## config.mk

```make
export PLATFORM = ihp-sg13g2
export DESIGN_NAME = dcim_bitserial_mac_flat
export DESIGN_NICKNAME = d
export VERILOG_FILES = /design/src/rtl/dcim_bitserial_mac_if.sv /design/src/rtl/dcim_bitserial_mac.sv /design/src/flat_wrapper.sv
export SDC_FILE = /design/constraint.sdc
export NUM_CORES = 2
export LEC_CHECK = 0
export ABC_CLOCK_PERIOD_IN_PS = 1400
export BUFFER_PORTS_ARGS = -buffer_cell sg13g2_buf_2
export CAP_MARGIN = 10
export CORE_AREA = 30 30 679 358
export DETAILED_ROUTE_END_ITERATION = 16
export DIE_AREA = 0 0 709 388
export HOLD_SLACK_MARGIN = 0.02
export PLACE_DENSITY = 0.73
export SLEW_MARGIN = 5
export SYNTH_ARGS = -nofsm -noshare
export SYNTH_HDL_FRONTEND = slang
export SYNTH_SLANG_ARGS = --single-unit
```

## constraint.sdc

```tcl
create_clock -name clk -period 1.4 [get_ports clk]
set_input_delay 0 -clock clk [delete_from_list [all_inputs] [get_ports clk]]
set_output_delay 0 -clock clk [all_outputs]
set_load 0.1 [all_outputs]
```

## src/rtl/dcim_bitserial_mac_if.sv

```systemverilog
// dcim_bitserial_mac_if: beat stream from the CIM array read-out and the result stream to requant.
interface dcim_bitserial_mac_if #(
    parameter int NUM_CH   = 4,
    parameter int NUM_ELEM = 32,
    parameter int ELEM_W   = 4,
    parameter int NUM_BITS = 4
);
    localparam int OUT_W = ELEM_W + $clog2(NUM_ELEM) + NUM_BITS;
    logic                             in_valid;
    logic [NUM_CH*NUM_ELEM*ELEM_W-1:0] in_data;
    logic                             in_signed;
    logic                             in_clear;
    logic                             out_valid;
    logic [NUM_CH*OUT_W-1:0]          out_data;
    modport master (output in_valid, in_data, in_signed, in_clear, input out_valid, out_data);
    modport slave (input in_valid, in_data, in_signed, in_clear, output out_valid, out_data);
endinterface

```

## src/rtl/dcim_bitserial_mac.sv

```systemverilog
// dcim_bitserial_mac: per-channel pipelined adder tree feeding an MSB-first shift-accumulate.
module dcim_bitserial_mac #(
    parameter int NUM_CH   = 4,
    parameter int NUM_ELEM = 32,
    parameter int ELEM_W   = 4,
    parameter int NUM_BITS = 4
) (
    input logic clk,
    input logic rst_n,
    dcim_bitserial_mac_if.slave bus
);
    localparam int L     = $clog2(NUM_ELEM);
    localparam int SUM_W = ELEM_W + L;
    localparam int OUT_W = SUM_W + NUM_BITS;
    localparam int CW    = $clog2(NUM_BITS);

    logic [L:0]       vld;
    logic [L:0]       sgn;
    logic [CW-1:0]    cnt;
    logic             acc_done;
    logic [OUT_W-1:0] acc [NUM_CH];

    // level 0 is the input register; level k holds NUM_ELEM>>k partial sums of ELEM_W+k bits
    for (genvar k = 0; k <= L; k++) begin : g_lvl
        localparam int N = NUM_ELEM >> k;
        localparam int W = ELEM_W + k;
        logic [W-1:0] s [NUM_CH][N];
        if (k == 0) begin : g_in
            always_ff @(posedge clk)
                for (int c = 0; c < NUM_CH; c++)
                    for (int e = 0; e < N; e++)
                        s[c][e] <= bus.in_data[(c*NUM_ELEM+e)*ELEM_W +: ELEM_W];
        end else begin : g_add
            always_ff @(posedge clk)
                for (int c = 0; c < NUM_CH; c++)
                    for (int e = 0; e < N; e++)
                        s[c][e] <= {1'b0, g_lvl[k-1].s[c][2*e]} + {1'b0, g_lvl[k-1].s[c][2*e+1]};
        end
    end

    always_ff @(posedge clk)
        sgn <= {sgn[L-1:0], bus.in_signed};

    // beat 0 restarts the accumulator, so back-to-back groups never see the previous result
    always_ff @(posedge clk)
        if (vld[L])
            for (int c = 0; c < NUM_CH; c++)
                acc[c] <= cnt != '0 ? (acc[c] << 1) + OUT_W'(g_lvl[L].s[c][0])
                        : sgn[L] ? -OUT_W'(g_lvl[L].s[c][0]) : OUT_W'(g_lvl[L].s[c][0]);

    always_ff @(posedge clk or negedge rst_n)
        if (!rst_n) begin
            vld           <= '0;
            cnt           <= '0;
            acc_done      <= 1'b0;
            bus.out_valid <= 1'b0;
            bus.out_data  <= '0;
        end else begin
            vld           <= bus.in_clear ? '0 : {vld[L-1:0], bus.in_valid};
            cnt           <= bus.in_clear ? '0
                           : vld[L] ? (cnt == CW'(NUM_BITS-1) ? '0 : cnt + 1'b1) : cnt;
            acc_done      <= ~bus.in_clear & vld[L] & (cnt == CW'(NUM_BITS-1));
            bus.out_valid <= acc_done;
            for (int c = 0; c < NUM_CH; c++)
                bus.out_data[c*OUT_W +: OUT_W] <= acc_done ? acc[c] : '0;
        end
endmodule

```

## src/flat_wrapper.sv

```systemverilog
// flat-port wrapper written by rule: the top's interface ports become plain ports
module dcim_bitserial_mac_flat 
#(
    parameter int NUM_CH   = 4,
    parameter int NUM_ELEM = 32,
    parameter int ELEM_W   = 4,
    parameter int NUM_BITS = 4
)
  (clk, rst_n, bus_in_valid, bus_in_data, bus_in_signed, bus_in_clear, bus_out_valid, bus_out_data);
  dcim_bitserial_mac_if #(.NUM_CH(NUM_CH), .NUM_ELEM(NUM_ELEM), .ELEM_W(ELEM_W), .NUM_BITS(NUM_BITS)) bus_i ();
  input logic clk;
  input logic rst_n;
  input wire logic [$bits(bus_i.in_valid)-1:0] bus_in_valid;
  input wire logic [$bits(bus_i.in_data)-1:0] bus_in_data;
  input wire logic [$bits(bus_i.in_signed)-1:0] bus_in_signed;
  input wire logic [$bits(bus_i.in_clear)-1:0] bus_in_clear;
  output wire logic [$bits(bus_i.out_valid)-1:0] bus_out_valid;
  output wire logic [$bits(bus_i.out_data)-1:0] bus_out_data;
  assign bus_i.in_valid = bus_in_valid;
  assign bus_i.in_data = bus_in_data;
  assign bus_i.in_signed = bus_in_signed;
  assign bus_i.in_clear = bus_in_clear;
  assign bus_out_valid = bus_i.out_valid;
  assign bus_out_data = bus_i.out_data;
  dcim_bitserial_mac #(.NUM_CH(NUM_CH), .NUM_ELEM(NUM_ELEM), .ELEM_W(ELEM_W), .NUM_BITS(NUM_BITS)) u_core (.clk(clk), .rst_n(rst_n), .bus(bus_i));
endmodule
```

* After elaboration in Yosys (flattened, before gate mapping) *
Memories as Yosys holds them, arrays and structs flattened.
Index checks and enable logic that the tools add are counted.

word-level totals
  output and inout bits = 53
  ROM bits = 0
  memories kept = 7
  memory bits (writable) = 1288
  register bits after elaboration = 68
  bits in latches = 0
  input bits = 517

memories
  name               depth  width  rd ports  clocked after memory_dff  wr ports  line                      RTL
  u_core.g_lvl[0].s  4      128    4         0                         4         dcim_bitserial_mac.sv:27  logic [W-1:0] s [NUM_CH][N];
  u_core.g_lvl[1].s  4      80     4         0                         4         dcim_bitserial_mac.sv:27
  u_core.g_lvl[2].s  4      48     4         0                         4         dcim_bitserial_mac.sv:27
  u_core.g_lvl[3].s  4      28     4         0                         4         dcim_bitserial_mac.sv:27
  u_core.g_lvl[4].s  4      16     4         0                         4         dcim_bitserial_mac.sv:27
  u_core.acc         4      13     4         0                         4         dcim_bitserial_mac.sv:21  logic [OUT_W-1:0] acc [NUM_CH];
  1 more memories    --     --     --        --                        --        --

cells by class
  $lt $le $gt $ge = 0
  bitwise gates (word level) = 3
  shifts and indexed selects = 0
  $mul = 0
  muxes and demuxes = 18
  add/subtract/negate cells = 133
  reductions and logical operators = 2
  divide/modulo/power cells = 0
  equal/unequal tests = 1

operator list
  operator                                                        count
  4-bit by 4-bit adder with 5-bit output                          64
  5-bit by 5-bit adder with 6-bit output                          32
  13-bit two-way mux                                              12
  6-bit by 6-bit adder with 7-bit output                          16
  7-bit by 7-bit adder with 8-bit output                          8
  13-bit by 9-bit adder with 13-bit output                        4
  9-bit negator with 13-bit output                                4
  8-bit by 8-bit adder with 9-bit output                          4
  2-bit two-way mux                                               3
  6-bit two-way mux                                               1
  2-bit nonzero test                                              2
  2-bit by 1-bit adder with 2-bit output (second input constant)  1
  1-bit bitwise AND                                               2
  2-bit == test (second input constant)                           1
  1-bit two-way mux                                               2
  1-bit NOT                                                       1

* Longest topological paths before layout *
  depth after elaboration = 4
  gate-level depth with buffers = 14
  depth with buffers taken out = 8

* Worst setup path before layout *
No wires, ideal clock.

  path type = reg-to-reg
  start point = mem u_core.g_lvl[5].s[0][1] (netlist name)
  end point = mem u_core.acc[0][10] (netlist name)
  stages on the path, launching flop included = 15
  data required time = 1.276 ns
  period minus slack after synthesis = 1.466 ns
  setup slack = -0.066 ns
  arrival = 1.343 ns
  path buffers = 6
  library setup time = 0.124 ns
  cell sequence = dfrbpq_1 > buf_16 > or2_1 > buf_2 > or3_1 > buf_2 > or3_1 > buf_2 > nor4_2 > o21ai_1 > buf_4 > or2_1 > buf_2 > o21ai_1 > nor3_1

RTL lines
  element             line
  start: declaration  dcim_bitserial_mac.sv:27
  end: declaration    dcim_bitserial_mac.sv:21

==> summary.txt <==
Synth
  – Most common cell in the netlist: dfrbpq_1
  – Yosys warns: 1
  – Netlist Area Pre-Place: 103,000 um2
  – Sequential share of the synthesized area: 64.6%
  – Synth unique cells: 40
  – #FFs+latches synth: 1,356
  – Synth top area share: 64.6%
  – Average size of a mapped cell: 21.6 um2
  – Cells after Synth: 4,759
  – Post-synth top area cell: dfrbpq_1
  – Ys flop type: dfrbpq_1
  – Most instantiated cells after synthesis: dfrbpq_1 (1,356), xnor2_1 (705), nor2_1 (463), xor2_1 (435), nand2_1 (329)
  – Top cells by area, synth: dfrbpq_1 (65%), xnor2_1 (10%), xor2_1 (6.1%), nor2_1 (3.3%), o21ai_1 (2.7%)

Timing
  – Final Hold Fails: 0
  – Final setup vio count: 10
  – Worst-Margin Slew: 406 ps
  – Pins over their fanout limit: 1
  – Slew headroom: 83.8%
  – Final Cycle Share: 111%
  – Clock skew: 28.8 ps
  – Minimum clock period: 1550 ps
  – Maximum clock rate: 0.643 GHz
  – Unrepaired setup endpoints after global routing: true
  – PnR worst setup slack: -155 ps
  – Slew Limit Fails: 0
  – Setup TNS: -659 ps

Worst setup path
  – Worst setup EP type: flop
  – Critical path class: reg -> reg
  – Crit path DAT: 1880 ps
  – CP top delay family: compound AO/OA/AOI/OAI gates
  – Setup crit start kind: flop
  – Worst Path Max Fanout: 6
  – Critical Path Slowest Stage Cell: dfrbpq_2
  – Most used cell, CP: buf_1
  – Largest stage delay on the critical path: 200 ps
  – Required @ worst endpoint: 1720 ps
  – CP Buf/Inv Count: 4
  – Critical-path cell list: a21oi_2 -> o21ai_1 -> buf_1 -> nor3_1 -> buf_1 -> a221oi_1 -> o21ai_1 -> buf_4 -> buf_1 -> nor3_2 -> and2_1 -> nor3_2

Route
  – Initial drt markers: 2,192
  – WL/cell: 27.3 um
  – Metal4 routed WL: 8030 um
  – DR pass1 iterations: 5
  – Uppermost layer routed: Metal5
  – Drt via density: 5.18
  – Residual DRC: 0
  – DR WL Metal3: 87,100 um
  – Vias: 41,013
  – DRT Metal2 WL: 121,000 um
  – DRT antenna net count: 0
  – Routed wire length: 216,000 um

Clock tree
  – Root Driver: buf_16
  – CTS tree: done
  – Sink Count: 1,356
  – CTS max path bufs: 4
  – Clk Latency, worst-skew pair: 440 ps
  – TritonCTS buffer count: 219
  – CTS clk-pin slew, worst paths: 20 ps
  – H-tree levels: 5

GRT
  – Largest net degree at the start of global routing: 17
  – GRT overflow: 0
  – Number of global-route vias before repair: 42,555
  – Overall Global Routing Usage: 9.85%
  – First-pass GRT wire length: 317,000 um
  – Initial antenna violation count: 5

Placement
  – HPWL after DPL: 137,000 um
  – Placement Setup Slack: -190 ps
  – Gpl congestion: 0.541
  – I/O Buffers: 569
  – Cell count after placement: 6,564

Floorplan
  – Die height: 388 um
  – Die footprint: 275,000 um2
  – Row cnt: 86
  – Well tap count: 0
  – Num ports: 570
  – Chip width: 709 um
  – Initial Utilization: 48.8%
  – Core footprint: 211,000 um2

Job
  – Max Cap Violations: 0

Cells and area
  – Area grow syn2layout: 40.6%
  – Final Util: 68.6%
  – Post-Layout Cell Count: 7,915
  – Final #Nets: 8,422
  – Multi-input gate area: 33,500 um2
  – Fill count: 8,511
  – Register area: 66,500 um2
  – Fraction of layout cells with a size suffix above 1: 11.9%

Run status
  – Failing checks: fanout limit, setup timing
  – Outcome: finished, violations left

Power and ir drop
  – VDD IR-drop max: 20.4 mV
  – Leak: 5540 nW
  – Overall power: 0.126 W
  – Pwr dens: 872 nW/um2

Hold path
  – Worst Hold Class: reg -> reg
-- per-layer routing --
layer   global-route usage (%)  vias to the layer above
Metal5                       0                        -
Metal4                   0.558                        2
Metal3                    14.8                      954
Metal2                    25.1                    18513
Metal1                       -                    21544
-- power by group --
group,internal (W),switching [W],total [W]
Sequential,0.0630,0.00483,0.0679
Clock,0.0238,0.0121,0.0359
Combinational,0.0114,0.0109,0.0222
-- kinds of logic after synthesis --
kind of cell              count (synthesis)  share of synthesized area [%]
and+or+nand+nor                        1067                           8.27
other                                     1                        0.00706
xor gates and xnor gates               1140                           16.1
buffers and inverters                   376                           2.96
muxes                                    24                          0.424
AOI/OAI and AO/OA                       795                           7.62
DFF                                    1356                           64.6
-- layout by cell type, fill, tap and decap left out, types with 33 or more instances in the layout --
cell	Yosys	layout
dfrbpq_1	1356	1309
inv_1	199	199
a22oi_1	115	115
tiehi	1	1294
and2_1	68	67
dlygate4sd3_1	0	1032
o21ai_1	310	310
a21oi_1	268	258
nand3_1	33	33
buf_16	9	229
nand2_1	329	326
a21o_1	78	78
dfrbpq_2	0	47
xor2_1	435	435
nor2_1	463	453
or2_1	45	45
buf_1	97	173
xnor2_1	705	705
buf_2	44	595
-- what timing repair did --
item	4_1_cts	5_1_grt
resized for setup	15	73
hold endpoints to repair	545	6
setup endpoints to repair	18	81
pin swaps	30	95
hold buffers	1030	2
setup buffers	24	65
-- final timing paths --
kind | to | cells past startpoint | slack, ps | from
max | u_core.acc[1][11]$_DFFE_PP_ | 12 | -150 | u_core.g_lvl[5].s[1][3]$_DFF_P_
min | u_core.sgn[2]$_DFF_P_ | 0 | 180 | u_core.sgn[1]$_DFF_P_
max reg2reg | u_core.acc[1][11]$_DFFE_PP_ | 12 | -150 | u_core.g_lvl[5].s[1][3]$_DFF_P_
min reg2reg | u_core.sgn[2]$_DFF_P_ | 0 | 180 | u_core.sgn[1]$_DFF_P_
max in group asynchronous | u_core.bus.out_valid$_DFF_PN0_ | 5 | 400 | rst_n
min in group asynchronous | u_core.bus.out_data[39]$_DFF_PN0_ | 3 | 530 | rst_n
-- sequential cells by signal, indices dropped and copies added, names as in the netlist --
name / cells
u_core.acc: 52
u_core.acc_done: 1
u_core.bus.out_data: 52
u_core.bus.out_valid: 1
u_core.cnt: 2
u_core.g_lvl.s: 1236
u_core.sgn: 6
u_core.vld: 6
-- metrics by stage --
| step | hold slack (ps) | instance area [um2] |
|---|---|---|
| floorplan | 32.2 | 112000 |
| global placement | 91.0 | 116000 |
| detailed placement | 91.3 | 116000 |
| CTS | 25.7 | 144000 |
| global route | 88.1 | 145000 |
| finish | 182 | 145000 |
-- final cells by class --
| type | count | share of cell area (%) |
|---|---|---|
| Antenna cell | 1 | 0.00377 |
| Clock buffer | 229 | 7.19 |
| Clock inverter | 1 | 0.00753 |
| Inverter | 201 | 0.760 |
| Multi-Input combinational cell | 3026 | 23.2 |
| Sequential cell | 1356 | 46.0 |
| Tie cell | 1294 | 6.50 |
| Timing Repair Buffer | 1807 | 16.3 |
No activity file was read; power rests on OpenSTA's default activity.
